--- config.mk ---
export PLATFORM = ihp-sg13g2
export DESIGN_NAME = uart_tx_unit
export DESIGN_NICKNAME = d
export VERILOG_FILES = /design/src/rtl/uart_pkg.sv /design/src/rtl/uart_baud_tick.sv /design/src/rtl/uart_tx_unit.sv
export SDC_FILE = /design/constraint.sdc
export NUM_CORES = 1
export LEC_CHECK = 0
export ABC_AREA = 1
export BUFFER_PORTS_ARGS = -buffer_cell sg13g2_buf_2
export CAP_MARGIN = 20
export CORE_AREA = 20 20 100 103
export CTS_CLUSTER_DIAMETER = 200
export DETAILED_ROUTE_END_ITERATION = 8
export DIE_AREA = 0 0 120 123
export PLACE_DENSITY = 0.8
export SYNTH_ARGS = -nofsm -noshare
export SYNTH_HDL_FRONTEND = slang
export SYNTH_SLANG_ARGS = --single-unit
export TNS_END_PERCENT = 5
--- constraint.sdc ---
create_clock -name clk -period 2 [get_ports clk]
set_clock_uncertainty 0.05 [all_clocks]
set_input_delay 0.5 -clock clk [delete_from_list [all_inputs] [get_ports clk]]
set_output_delay 0.5 -clock clk [all_outputs]
set_load 0.02 [all_outputs]
--- src/rtl/uart_pkg.sv ---
// Shared UART encodings, transmit FSM states and baud divisor helper.
// UART_TX_TWO_STOP_EN adds the second stop-bit state to tx_state_e.
package uart_pkg;

  typedef enum logic [1:0] {
    ParNone    = 2'b00,
    ParOdd     = 2'b01,
    ParEven    = 2'b10,
    ParNoneAlt = 2'b11
  } parity_e;

  typedef enum logic [1:0] {
    B2400  = 2'b00,
    B4800  = 2'b01,
    B9600  = 2'b10,
    B19200 = 2'b11
  } baud_e;

`ifdef UART_TX_TWO_STOP_EN
  typedef enum logic [2:0] {
    StIdle   = 3'd0,
    StStart  = 3'd1,
    StData   = 3'd2,
    StParity = 3'd3,
    StStop   = 3'd4,
    StStop2  = 3'd5
  } tx_state_e;
`else
  typedef enum logic [2:0] {
    StIdle   = 3'd0,
    StStart  = 3'd1,
    StData   = 3'd2,
    StParity = 3'd3,
    StStop   = 3'd4
  } tx_state_e;
`endif

  // Cycles per bit, rounded to nearest.
  function automatic logic [14:0] baud_div(input int unsigned clk_hz, input baud_e baud);
    int unsigned rate;
    case (baud)
      B2400:   rate = 2400;
      B4800:   rate = 4800;
      B9600:   rate = 9600;
      default: rate = 19200;
    endcase
    return 15'((clk_hz + rate / 2) / rate);
  endfunction

endpackage

--- src/rtl/uart_baud_tick.sv ---
// Loadable 15-bit down-counter; tick is high while the count sits at zero.
module uart_baud_tick (
  input  logic        clk,
  input  logic        rst,
  input  logic        load,
  input  logic [14:0] div,
  output logic        tick
);

  logic [14:0] count_q, count_d;

  always_comb begin
    count_d = count_q;
    if (load) begin
      count_d = div;
    end else if (count_q != 15'd0) begin
      count_d = count_q - 15'd1;
    end
  end

  always_ff @(posedge clk) begin
    if (rst) begin
      count_q <= 15'd0;
    end else begin
      count_q <= count_d;
    end
  end

  assign tick = (count_q == 15'd0);

endmodule

--- src/rtl/uart_tx_unit.sv ---
// UART transmitter: start bit, 8 data bits LSB first, optional parity, stop bit.
// Define UART_TX_TWO_STOP_EN for a second stop bit before done_flag.
module uart_tx_unit
  import uart_pkg::*;
#(
  parameter int unsigned CLK_FREQ_HZ = 50_000_000
) (
  input  logic       clk,
  input  logic       rst,
  input  logic       send,
  input  logic [7:0] data_in,
  input  logic [1:0] parity_type,
  input  logic [1:0] baud_rate,
  output logic       data_tx,
  output logic       active_flag,
  output logic       done_flag
);

  localparam logic [14:0] Div2400M1  = baud_div(CLK_FREQ_HZ, B2400) - 15'd1;
  localparam logic [14:0] Div4800M1  = baud_div(CLK_FREQ_HZ, B4800) - 15'd1;
  localparam logic [14:0] Div9600M1  = baud_div(CLK_FREQ_HZ, B9600) - 15'd1;
  localparam logic [14:0] Div19200M1 = baud_div(CLK_FREQ_HZ, B19200) - 15'd1;

  tx_state_e   state_q, state_d;
  logic [7:0]  shift_q, shift_d;
  logic [2:0]  bit_idx_q, bit_idx_d;
  logic        par_bit_q, par_bit_d;
  logic        use_par_q, use_par_d;
  baud_e       baud_q, baud_d;
  logic        tx_q, tx_d;
  logic        active_q, active_d;
  logic        done_q, done_d;

  logic        load;
  logic        tick;
  baud_e       div_baud;
  logic [14:0] div_load;
  parity_e     par_in;

  assign par_in = parity_e'(parity_type);

  always_comb begin
    state_d   = state_q;
    shift_d   = shift_q;
    bit_idx_d = bit_idx_q;
    par_bit_d = par_bit_q;
    use_par_d = use_par_q;
    baud_d    = baud_q;
    done_d    = 1'b0;
    load      = 1'b0;
    div_baud  = baud_q;

    case (state_q)
      StIdle: begin
        if (send) begin
          shift_d   = data_in;
          baud_d    = baud_e'(baud_rate);
          div_baud  = baud_e'(baud_rate);
          use_par_d = (par_in == ParOdd) || (par_in == ParEven);
          par_bit_d = (par_in == ParOdd) ? ~^data_in : ^data_in;
          bit_idx_d = 3'd0;
          load      = 1'b1;
          state_d   = StStart;
        end
      end
      StStart: begin
        if (tick) begin
          load    = 1'b1;
          state_d = StData;
        end
      end
      StData: begin
        if (tick) begin
          shift_d   = {1'b0, shift_q[7:1]};
          bit_idx_d = bit_idx_q + 3'd1;
          load      = 1'b1;
          // Index wrapping back to zero marks the eighth data bit done.
          if (bit_idx_d == 3'd0) begin
            state_d = use_par_q ? StParity : StStop;
          end
        end
      end
      StParity: begin
        if (tick) begin
          load    = 1'b1;
          state_d = StStop;
        end
      end
      StStop: begin
        if (tick) begin
`ifdef UART_TX_TWO_STOP_EN
          load    = 1'b1;
          state_d = StStop2;
`else
          done_d  = 1'b1;
          state_d = StIdle;
`endif
        end
      end
`ifdef UART_TX_TWO_STOP_EN
      StStop2: begin
        if (tick) begin
          done_d  = 1'b1;
          state_d = StIdle;
        end
      end
`endif
      default: state_d = StIdle;
    endcase
  end

  // Line level follows the state being entered so every output is registered.
  always_comb begin
    case (state_d)
      StStart:  tx_d = 1'b0;
      StData:   tx_d = shift_d[0];
      StParity: tx_d = par_bit_d;
      default:  tx_d = 1'b1;
    endcase
    active_d = (state_d != StIdle);
  end

  always_comb begin
    case (div_baud)
      B2400:   div_load = Div2400M1;
      B4800:   div_load = Div4800M1;
      B9600:   div_load = Div9600M1;
      default: div_load = Div19200M1;
    endcase
  end

  always_ff @(posedge clk) begin
    if (rst) begin
      state_q   <= StIdle;
      shift_q   <= 8'd0;
      bit_idx_q <= 3'd0;
      par_bit_q <= 1'b0;
      use_par_q <= 1'b0;
      baud_q    <= B2400;
      tx_q      <= 1'b1;
      active_q  <= 1'b0;
      done_q    <= 1'b0;
    end else begin
      state_q   <= state_d;
      shift_q   <= shift_d;
      bit_idx_q <= bit_idx_d;
      par_bit_q <= par_bit_d;
      use_par_q <= use_par_d;
      baud_q    <= baud_d;
      tx_q      <= tx_d;
      active_q  <= active_d;
      done_q    <= done_d;
    end
  end

  uart_baud_tick u_baud_tick (
    .clk  (clk),
    .rst  (rst),
    .load (load),
    .div  (div_load),
    .tick (tick)
  );

  assign data_tx     = tx_q;
  assign active_flag = active_q;
  assign done_flag   = done_q;

endmodule

# --- Word level (Yosys, flattened, before mapping) ---
# Cells that the tools add are included.
word_totals:
  in_bits: 15
  memories: 0
  ram_bits: 0
  latchBits: 0
  romBits: 0
  out_inout_bits: 3
  word_cells: 68
  regBits: 36
op_classes:
  n_addsub: 2
  eq_ne: 13
  div_mod_pow: 0
  shift: 0
  n_reduce_logical: 15
  n_bitwise: 1
  muxes: 26
  multipliers: 0
  magnitude_cmp: 0
op_table:
  columns: ["op", "count"]
  rows:
  - ["$pmux 15 s3", 1]
  - ["$mux 15", 2]
  - ["$mux 3", 9]
  - ["$mux 8", 2]
  - ["$pmux 8 s2", 1]
  - ["$logic_not 15->1", 1]
  - ["$pmux 3 s5", 1]
  - ["$reduce_bool 15->1", 1]
  - ["$sub 15x1->15 const B", 1]
  - ["$eq 3x2->1 const B", 4]
  - ["$reduce_xnor 8->1", 1]
  - ["$reduce_xor 8->1", 1]
  - ["$eq 3x1->1 const B", 2]
  - ["$logic_not 3->1", 2]
  - ["$pmux 3 s2", 1]
  - ["$mux 1", 5]
  - ["$eq 2x1->1 const B", 2]
  - ["$eq 2x2->1 const B", 2]
  - ["$mux 2", 2]
  - ["$ne 2x2->1 const B", 2]
  - ["$reduce_bool 2->1", 2]
  - ["$add 3x1->3 const B", 1]
  - ["$eq 3x3->1 const B", 1]
  - ["$pmux 1 s3", 1]
  - ["other kinds (9)", 9]

# --- Depth between registers and ports, before layout ---
# Gate-level depths: netlist of run 1.
logic_depth:
  depth_word: 7
  mapped_depth: 14

# --- By module ---
# A second synthesis of run 1 with hierarchy kept.
unflattened:
  cells_unflattened: 248
  hier_area_um2: 3621.3
modules_own_cells:
  columns: ["mod", "cells_each", "seq_area_each_um2", "area_per_inst_um2", "n_inst"]
  rows:
  - ["uart_tx_unit", 135, 1028.8, 2055.5, 1]
  - ["uart_baud_tick", 113, 734.8, 1565.8, 1]

# --- Worst setup path before layout of run 1 ---
# Ideal clock, no wire load.
synth_timing:
  path_type: "flip-flop to flip-flop"
  start: "reg u_baud_tick.count_q[0]"
  end: "reg shift_q[7]"
  setup_slack_ns: 0.298
  stages_incl_launch_ff: 13
  setup_time_ns: 0.124
  t_arrival_ns: 1.528
  path_cell_list: "dfrbpq_1 -> nor2_2 -> nand4_1 -> nor3_2 -> nand4_1 -> nor3_2 -> nand3_1 -> buf_4 -> nor2_2 -> nor2_2 -> buf_4 -> a22oi_1 -> nor2_1"
synth_between:
  elab_chain_cells: 3
synth_lines:
  columns: ["item", "line", "rtl"]
  rows:
  - ["start: declaration", "uart_baud_tick.sv:10", "logic [14:0] count_q, count_d;"]
  - ["start signal: assignment", "uart_baud_tick.sv:25", "count_q <= count_d;"]
  - ["$logic_not 15->1", "uart_baud_tick.sv:29", "assign tick = (count_q == 15'd0);"]
  - ["$ne 2x2->1 (no source line)", null, null]
  - ["$reduce_and 3->1 (no source line)", null, null]
  - ["end signal: assignment", "uart_tx_unit.sv:145", "shift_q <= shift_d;"]
  - ["end: declaration", "uart_tx_unit.sv:25", "logic [7:0] shift_q, shift_d;"]
# Every way passes these cells.
# A chain may end at the register's enable or synchronous reset.

# --- Worst setup path in the final report of run 1 ---
# Same ends and word-level chain as after synthesis.

==> results of run 1 <==
==> layout by cell type, fill, tap and decap left out, types with 4 or more instances in the layout <==
| cell type | netlist | routed |
|---|---|---|
| nor2_2 | 5 | 6 |
| nand2b_1 | 8 | 8 |
| nand2_2 | 3 | 4 |
| dfrbpq_1 | 36 | 36 |
| buf_1 | 4 | 18 |
| nand4_1 | 4 | 4 |
| tiehi | 1 | 36 |
| nor3_1 | 10 | 10 |
| xnor2_1 | 10 | 10 |
| nand3_1 | 13 | 13 |
| a21oi_1 | 27 | 27 |
| buf_2 | 2 | 19 |
| buf_4 | 2 | 9 |
| nand2_1 | 41 | 40 |
| nor2_1 | 23 | 22 |
| inv_1 | 35 | 39 |
| a22oi_1 | 9 | 9 |
| o21ai_1 | 12 | 12 |
==> synthesized netlist by cell type <==
library cell / instances / area [um2]
xnor2_1: 10 / 145
nor2b_1: 3 / 27.2
a21oi_1: 27 / 245
inv_1: 35 / 191
tiehi: 1 / 7.26
nand4_1: 4 / 43.5
buf_1: 4 / 29.0
nor3_1: 10 / 90.7
a22oi_1: 9 / 97.6
and2_1: 2 / 18.1
nor2_2: 5 / 54.4
xor2_1: 3 / 43.5
nor3_2: 2 / 32.7
nand2_1: 41 / 298
buf_4: 2 / 29.0
buf_2: 2 / 18.1
o21ai_1: 12 / 109
dfrbpq_1: 36 / 1760
nand2b_1: 8 / 72.6
nand3_1: 13 / 118
nor2_1: 23 / 167
nand2_2: 3 / 32.7
==> per-stage QoR <==
step | setup WS (ns) | power (W) | setup TNS [ns] | std cells
2_1_floorplan | 0.298 | 0.00180 | 0 | 290
3_3_place_gp | 0.186 | 0.00195 | 0 | 317
3_5_place_dp | 0.163 | 0.00196 | 0 | 317
4_1_cts | 0.143 | 0.00230 | 0 | 330
5_1_grt | -0.0696 | 0.00245 | -0.983 | 332
6_report | 0.131 | 0.00231 | 0 | 332
==> worst reg2reg max path: cells and delay by family, from the launching register on <==
family          cells  stage delay, ns
flops               1            0.19
compound gates      1            0.10
simple gates        9            1.12
buf+inv             2            0.30
==> what timing repair did <==
action	4_1_cts	5_1_grt
setup endpoints to repair	0	20
resized for setup	0	4
setup buffers	0	2
==> power by group through the flow <==
| stage | clock network [W] | registers (W) | logic [W] |
|---|---|---|---|
| final | 0.000333 | 0.00126 | 0.000716 |
| after global routing | 0.000370 | 0.00127 | 0.000804 |
| after CTS | 0.000344 | 0.00126 | 0.000691 |
| after detailed placement | 0 | 0.00127 | 0.000686 |
| after global placement | 0 | 0.00127 | 0.000680 |
| after floorplan | 0 | 0.00127 | 0.000532 |
==> flip-flops by register name, indices dropped and copies added, names as in the netlist, 2 cells and up <==
signal / flops
shift_q: 8
baud_q: 2
bit_idx_q: 3
u_baud_tick.count_q: 15
state_q: 3
==> kinds of logic (layout without fill, tap and decap cells) <==
family	count (synthesis)	after routing	share of synthesized area, %
other	1	36	0.200
buffers and inverters	43	85	7.34
XOR/XNOR	13	13	5.20
AND/OR/NAND/NOR	114	114	26.3
AO/OA/AOI/OAI	48	48	12.4
flip-flops	36	36	48.6
==> per-layer routing <==
layer	part of all wire (%)	global-route usage, %	vias to the layer above	routed length (um)
Metal2	53	14.4	768	2980
Metal5	0	0	-	0
Metal1	-	-	967	-
Metal3	45	9.04	26	2550
Metal4	2.5	0	0	142
==> worst paths after layout <==
check | from | cells past startpoint | endpoint
worst min register to register | shift_q[1] | 2 | shift_q[1]
worst max register to register | u_baud_tick.count_q[0] | 12 | shift_q[7]
worst min-delay path | shift_q[1] | 2 | shift_q[1]
worst max-delay path | u_baud_tick.count_q[0] | 12 | shift_q[7]
==> final cells by class <==
type / instances / share of cell area (%)
Sequential cell: 36 / 41.3
Multi-Input combinational cell: 175 / 37.5
Timing Repair Buffer: 37 / 7.09
Tie cell: 36 / 6.11
Inverter: 35 / 4.46
Clock buffer: 9 / 3.06
Clock inverter: 4 / 0.510
==> reports/metrics.yaml, run 1 <==
power_and_ir_drop:
  swShare_pct: 28.4
  intPower_w: 0.00165
  p_leak_nw: 144
  power_switching_w: 0.000655
  clkPwrFrac_pct: 14.4
  seqPwrFrac_pct: 54.6
  ir_drop_mv: 6.66
  power_density_mw_per_mm2: 540
  pwr-share-comb_pct: 31.0
critical_path:
  slowest_delay_ns: 0.20
  critPathLaunchType: "flip-flop"
  crit_type: "reg -> reg"
  end_kind: "flip-flop"
  slowest_stage: "nand4_1"
  cp_num_buf_inv: 2
  rrSetupSlack_ns: 0.13
  cp_cell_sequence: "nor2_2 > nand4_1 > nor3_2 > nand4_1 > nor3_2 > nand3_1 > buf_2 > nor2_2 > nor2_2 > buf_1 > a22oi_1 > nor2_1"
  timing.critical_path.arrival_ns: 1.93
  cp_max_fo: 8
  cp_data_required_time_ns: 2.06
  path_delay_family: "simple AND/OR/NAND/NOR gates"
  cp_common_cell: "nor2_2"
timing:
  worst_slew_pin_slew_ns: 0.258
  rsz0062_at_grt: "true"
  slew_headroom_pct: 89.7
  fmax_mhz: 535
  whs_ns: 0.258
  finalCritPeriodShare_pct: 93.5
  drv_fanout: 0
  setup_viol_count_final: 0
  finalCriticalPeriod_ns: 1.87
  slew_violations: 0
  finalHoldViolCount: 0
synth:
  synth-seq-area-share_pct: 48.6
  synth-seq-cells: 36
  synth_cell_types: 22
  syn_area_per_cell_um2: 14.2
  yosys_warnings: 1
  syn_area_mm2: 0.00363
  syn_inst: 255
global_routing:
  grt_max_degree: 9
  overflow: 0
  antenna_found_initial: 0
  grt_pass1_wl_um: 9500
  grtUsageTotal_pct: 5.72
  grt_pass1_vias: 1730
cts:
  clk_pin_slew_ns: 0.04
  cts_buffer_depth: 2
  ctsRootBufferMaster: "buf_4"
  hold_buffers: 0
  clkSinkCount: 36
  clkLatencyLatePin_ns: 0.22
  cts_tree: "built"
  cts_buffers: 9
  htree_levels: 3
run:
  maxCapViolCount: 0
placement:
  dp_hpwl_um: 4490
  place_area_mm2: 0.00410
  port_buffers: 17
  place.gp.congestion: 0.515
run_status:
  outcome: "complete, no violations"
layout:
  seqCellArea_mm2: 0.00176
  drive_above_1_share_pct: 12.0
  post-route-util_pct: 67.6
  multi_input_area_mm2: 0.00160
  fin_nets: 345
  final_cell_area_mm2: 0.00427
  fillers: 329
  diodes: 0
  area_delta_synth_final_pct: 17.6
floorplan:
  die-area_mm2: 0.0148
  fp.dieW_um: 120
  taps: 0
  core_mm2: 0.00633
  die_y_um: 123
  io_pins: 18
  initial_core_util_pct: 57.4
  fp-row-count: 21
drt:
  wl_um: 5680
  wl_per_cell_um: 17.1
  vias_per_cell: 5.30
  drt_iter0_drc: 66
  via_count: 1761
  antenna_left: 0
  drtPass1Iterations: 4
  drc: 0
min_path:
  worstHoldPathType: "reg -> reg"
(Power assumes the default switching activity.)
==> run 2, diff against run 1 <==
- CTS_BUF_LIST: default -> sg13g2_buf_16
==> reports/metrics.yaml, run 2 (synthesized netlist as in run 1, its figures left out) <==
run_status:
  outcome: "complete, no violations"  # unchanged
drt:
  drtPass1Iterations: 4  # unchanged
  antenna_left: 0  # unchanged
  wl_per_cell_um: 17.6  # was 17.1 um
  wl_um: 5840  # was 5680 um
  vias_per_cell: 5.39  # was 5.30
  drt_iter0_drc: 62  # was 66
  drc: 0  # unchanged
  via_count: 1788  # was 1761
global_routing:
  grt_pass1_wl_um: 9720  # was 9500 um
  overflow: 0  # unchanged
  antenna_found_initial: 0  # unchanged
  grt_max_degree: 9  # unchanged
  grtUsageTotal_pct: 5.86  # was 5.72%
  grt_pass1_vias: 1737  # was 1730
critical_path:
  cp_data_required_time_ns: 1.99  # was 2.06 ns
  critPathLaunchType: "flip-flop"  # unchanged
  crit_type: "reg -> reg"  # unchanged
  cp_max_fo: 8  # unchanged
  end_kind: "flip-flop"  # unchanged
  timing.critical_path.arrival_ns: 1.85  # was 1.93 ns
power_and_ir_drop:
  ir_drop_mv: 12.7  # was 6.66 mV
  p_leak_nw: 139  # was 144 nW
  power_density_mw_per_mm2: 633  # was 540 mW/mm2
cts:
  htree_levels: 3  # unchanged
  clk_pin_slew_ns: 0.02  # was 0.04 ns
  cts_tree: "built"  # unchanged
  clkSinkCount: 36  # unchanged
  cts_buffer_depth: 2  # unchanged
  clkLatencyLatePin_ns: 0.16  # was 0.22 ns
  cts_buffers: 9  # unchanged
  ctsRootBufferMaster: "buf_16"  # was buf_4
layout:
  multi_input_area_mm2: 0.00160  # unchanged
  drive_above_1_share_pct: 12.3  # was 12.0%
  area_delta_synth_final_pct: 25.3  # was 17.6%
  largest_register: "u_baud_tick.count_q"  # unchanged
  largest_reg_flops: 15  # unchanged
  final_cell_area_mm2: 0.00455  # was 0.00427 mm2
  final_common_cell: "nand2_1"  # unchanged
  diodes: 0  # unchanged
  mostFrequentLayoutCells: "nand2_1 (40), inv_1 (39), dfrbpq_1 (36), tiehi (36), a21oi_1 (27)"  # unchanged
  fin_nets: 345  # unchanged
  fillers: 295  # was 329
  top_regs: "u_baud_tick.count_q x15, shift_q x8"  # unchanged
  seqCellArea_mm2: 0.00176  # unchanged
timing:
  worst_slew_pin_slew_ns: 0.249  # was 0.258 ns
  rsz0062_at_grt: "true"  # unchanged
  slew_violations: 0  # unchanged
  finalCritPeriodShare_pct: 93.2  # was 93.5%
  finalHoldViolCount: 0  # unchanged
  finalCriticalPeriod_ns: 1.86  # was 1.87 ns
  drv_fanout: 0  # unchanged
  setup_viol_count_final: 0  # unchanged
  fin_ws_ns: 0.136  # was 0.131 ns
  tns_ns: 0  # unchanged
  fmax_mhz: 536  # was 535 MHz
  slew_headroom_pct: 90.1  # was 89.7%
floorplan:
  io_pins: 18  # unchanged
  core_mm2: 0.00633  # unchanged
  die_y_um: 123  # unchanged
  taps: 0  # unchanged
  fp-row-count: 21  # unchanged
  fp.dieW_um: 120  # unchanged
  die-area_mm2: 0.0148  # unchanged
  initial_core_util_pct: 57.4  # unchanged
placement:
  pre_cts_ws_ns: 0.163  # unchanged
  port_buffers: 17  # unchanged
  place_area_mm2: 0.00410  # unchanged
  place.gp.congestion: 0.515  # unchanged
  dp_hpwl_um: 4490  # unchanged
run:
  maxCapViolCount: 0  # unchanged
min_path:
  worstHoldPathType: "reg -> reg"  # unchanged
==> run 2: routing by layer <==
metal   global-route usage, %  vias up  routed length [um]  share of wire, %
Metal5                      0        -                   0                 0
Metal4                      0        0                 242               4.1
Metal3                   9.02       51                2570                44
Metal2                   15.1      767                3030                52
Metal1                      -      970                   -                 -
==> run 2: repair_timing <==
item,4_1_cts,5_1_grt
gates resized for setup,0,5
setup buffers,0,2
endpoints found under the setup margin,0,21
hold buffers,0,0
==> run 2: worst paths after layout <==
path / from / endpoint / slack, ns / depth (start not counted)
max: u_baud_tick.count_q[0] / shift_q[7] / 0.14 / 12
min: bit_idx_q[0] / bit_idx_q[0] / 0.25 / 2
max reg2reg: u_baud_tick.count_q[0] / shift_q[7] / 0.14 / 12
min reg2reg: bit_idx_q[0] / bit_idx_q[0] / 0.25 / 2
==> run 2: cell type report <==
class	instances	share of cell area, %
timing repair buffer	37	6.70
tie	36	5.74
sequential	36	38.7
multi-input combinational	175	35.2
clock inverter	4	0.478
inverter	35	4.18
clock buffer	9	8.97
==> run 2: critical path, stage by stage (launching register included) <==
cell and delay (ns):
dfrbpq_1 0.18, nor2_2 0.11, nand4_1 0.20, nor3_2 0.15, nand4_1 0.19, nor3_2 0.13, nand3_1 0.14, buf_2 0.14
nor2_2 0.09, nor2_2 0.07, buf_1 0.15, a22oi_1 0.10, nor2_1 0.04
==> run 2: metrics by stage <==
step | total power, W | hold WS (ns) | std cells | utilization [%]
finish | 0.00288 | 0.254 | 332 | 72.0
global route | 0.00302 | 0.267 | 332 | 72.0
CTS | 0.00287 | 0.251 | 330 | 71.5
detailed placement | 0.00196 | 0.251 | 317 | 64.7
global placement | 0.00195 | 0.246 | 317 | 64.7
floorplan | 0.00180 | 0.230 | 290 | -
==> run 2: where the power goes <==
group / internal, W / switching, W
Clock: 0.000658 / 0.000239
Combinational: 0.000284 / 0.000434
Sequential: 0.00121 / 0.0000593
==> run 3, diff against run 2 <==
- BUFFER_PORTS_ARGS: -buffer_cell sg13g2_buf_2 -> default
- CORE_AREA: 20 20 100 103 -> 20 20 99 102
- DIE_AREA: 0 0 120 123 -> 0 0 119 122
- DONT_BUFFER_PORTS: default -> 1
- PLACE_DENSITY: 0.8 -> 0.79
==> reports/metrics.yaml, run 3 (synthesized netlist as in run 1, its figures left out) <==
critical_path:
  critPathLaunchType: "flip-flop"  # unchanged
  end_kind: "flip-flop"  # unchanged
  timing.critical_path.arrival_ns: 1.94  # was 1.85 ns
  cp_data_required_time_ns: 1.99  # about the same
  crit_type: "reg -> reg"  # unchanged
  cp_max_fo: 7  # was 8
  ff2ff_path_depth: 10  # was 12
  reg2reg_to: "u_baud_tick.count_q[5]"  # was shift_q[7]
  r2r_start: "u_baud_tick.count_q[0]"  # unchanged
  rrSetupSlack_ns: 0.05  # was 0.14 ns
drt:
  drc: 0  # unchanged
  via_count: 1764  # was 1788
  drtPass1Iterations: 4  # unchanged
  drt_iter0_drc: 97  # was 62
  wl_um: 6180  # was 5840 um
  antenna_left: 0  # unchanged
  wl_per_cell_um: 19.2  # was 17.6 um
  vias_per_cell: 5.48  # was 5.39
placement:
  place.gp.congestion: 0.537  # was 0.515
  dp_hpwl_um: 4430  # was 4490 um
  place_area_mm2: 0.00391  # was 0.00410 mm2
  port_buffers: 0  # was 17
  pre_cts_ws_ns: 0.0842  # was 0.163 ns
timing:
  rsz0062_at_grt: "true"  # unchanged
  finalHoldViolCount: 0  # unchanged
  fin_ws_ns: 0.0514  # was 0.136 ns
  slew_headroom_pct: 88.7  # was 90.1%
  whs_ns: 0.245  # was 0.254 ns
  finalCritPeriodShare_pct: 97.4  # was 93.2%
  tns_ns: 0  # unchanged
  fmax_mhz: 513  # was 536 MHz
  setup_viol_count_final: 0  # unchanged
  drv_fanout: 0  # unchanged
  slew_violations: 0  # unchanged
  worst_slew_pin_slew_ns: 0.284  # was 0.249 ns
  finalCriticalPeriod_ns: 1.95  # was 1.86 ns
power_and_ir_drop:
  power_density_mw_per_mm2: 659  # was 633 mW/mm2
  power_w: 0.00296  # was 0.00288 W
  p_leak_nw: 122  # was 139 nW
  seqPwrFrac_pct: 43.3  # was 43.9%
  clkPwrFrac_pct: 30.4  # was 31.1%
  ir_drop_mv: 5.05  # was 12.7 mV
  power_switching_w: 0.000776  # was 0.000732 W
  pwr-share-comb_pct: 26.3  # was 24.9%
  swShare_pct: 26.3  # was 25.4%
  intPower_w: 0.00218  # was 0.00215 W
global_routing:
  overflow: 0  # unchanged
  grt_pass1_wl_um: 9730  # was 9720 um
  grt_pass1_vias: 1743  # was 1737
  grtUsageTotal_pct: 6.17  # was 5.86%
  antenna_found_initial: 0  # unchanged
  grt_max_degree: 19  # was 9
layout:
  mostFrequentLayoutCells: "nand2_1 (40), inv_1 (36), dfrbpq_1 (36), tiehi (36), a21oi_1 (26)"  # was nand2_1 (40), inv_1 (39), dfrbpq_1 (36), tiehi (36), a21oi_1 (27)
  drive_above_1_share_pct: 9.63  # was 12.3%
  largest_register: "u_baud_tick.count_q"  # unchanged
  largest_reg_flops: 15  # unchanged
  area_delta_synth_final_pct: 23.5  # was 25.3%
  top_regs: "u_baud_tick.count_q x15, shift_q x8"  # unchanged
  fillers: 248  # was 295
  final_cell_area_mm2: 0.00449  # was 0.00455 mm2
  final_common_cell: "nand2_1"  # unchanged
  fin_nets: 335  # was 345
  diodes: 0  # unchanged
floorplan:
  fp.dieW_um: 119  # was 120 um
  core_mm2: 0.00595  # was 0.00633 mm2
  die-area_mm2: 0.0145  # was 0.0148 mm2
  initial_core_util_pct: 61.0  # was 57.4%
  fp-row-count: 20  # was 21
  taps: 0  # unchanged
  die_y_um: 122  # was 123 um
  io_pins: 18  # unchanged
cts:
  cts_tree: "built"  # unchanged
  clkSinkCount: 36  # unchanged
  cts_buffer_depth: 2  # unchanged
  clkLatencyLatePin_ns: 0.16  # about the same
  hold_buffers: 0  # unchanged
  htree_levels: 3  # unchanged
  clk_pin_slew_ns: 0.02  # about the same
  cts_buffers: 9  # unchanged
  ctsRootBufferMaster: "buf_16"  # unchanged
min_path:
  worstHoldPathType: "reg -> reg"  # unchanged
  holdPathStages: 2  # unchanged
  min_to: "shift_q[2]"  # was bit_idx_q[0]
  hp-start: "shift_q[2]"  # was bit_idx_q[0]
run_status:
  outcome: "complete, no violations"  # unchanged
run:
  maxCapViolCount: 0  # unchanged
## run 3: cell count changes in the layout (fill, tap and decap cells not counted), sizes merged
cell,delta
buf,-10
## run 3: power groups by stage
stage / clock (W) / combinational (W) / sequential (W)
2_1_floorplan: 0 / 0.000532 / 0.00127
3_3_place_gp: 0 / 0.000656 / 0.00128
3_5_place_dp: 0 / 0.000652 / 0.00129
4_1_cts: 0.000913 / 0.000660 / 0.00128
5_1_grt: 0.000944 / 0.000872 / 0.00129
6_report: 0.000899 / 0.000778 / 0.00128
## run 3: how the worst max path moves through the flow
| stage | startpoint | end | slack, ns | cells past startpoint |
|---|---|---|---|---|
| 3_3_place_gp | u_baud_tick.count_q[0] | u_baud_tick.count_q[13] | 0.16 | 12 |
| 4_1_cts | u_baud_tick.count_q[0] | shift_q[3] | 0.06 | 11 |
| 5_1_grt | u_baud_tick.count_q[0] | u_baud_tick.count_q[13] | -0.11 | 12 |
| 2_1_floorplan | u_baud_tick.count_q[0] | shift_q[7] | 0.30 | 12 |
| 3_5_place_dp | u_baud_tick.count_q[0] | shift_q[3] | 0.08 | 11 |
| 6_report | u_baud_tick.count_q[0] | u_baud_tick.count_q[5] | 0.05 | 10 |
## run 3: what timing repair did
action,CTS,global route
resized for setup,0,12
setup buffers,0,14
endpoints found under the setup margin,0,26
## run 3: final cells by class
class | count | area (um2) | area share, %
Sequential cell | 36 | 1760 | 39.3
Multi-Input combinational cell | 175 | 1610 | 35.8
Clock buffer | 9 | 408 | 9.10
Tie cell | 36 | 261 | 5.83
Timing Repair Buffer | 27 | 227 | 5.06
Inverter | 35 | 196 | 4.37
Clock inverter | 4 | 21.8 | 0.485
## run 3: layer usage
metal / track usage (%) / vias up / wire, um
Metal3: 10.1 / 29 / 2910
Metal5: 0 / - / 0
Metal1: - / 950 / -
Metal2: 15.3 / 785 / 3140
Metal4: 0 / 0 / 134
## run 3: stage by stage
stage | cells | util [%]
final | 322 | 75.4
after global routing | 322 | 75.4
after CTS | 308 | 72.9
after detailed placement | 295 | 65.7
after global placement | 295 | 65.7
after floorplan | 290 | -
## run 3: critical path, cell delays in order (launching register included)
cell      delay [ns]
dfrbpq_1        0.18
nor2_2          0.09
nand4_1         0.24
nor3_2          0.17
nand4_1         0.21
nor3_2          0.15
nand3_1         0.18
buf_1           0.13
o21ai_1         0.19
buf_2           0.18
nor3_1          0.06
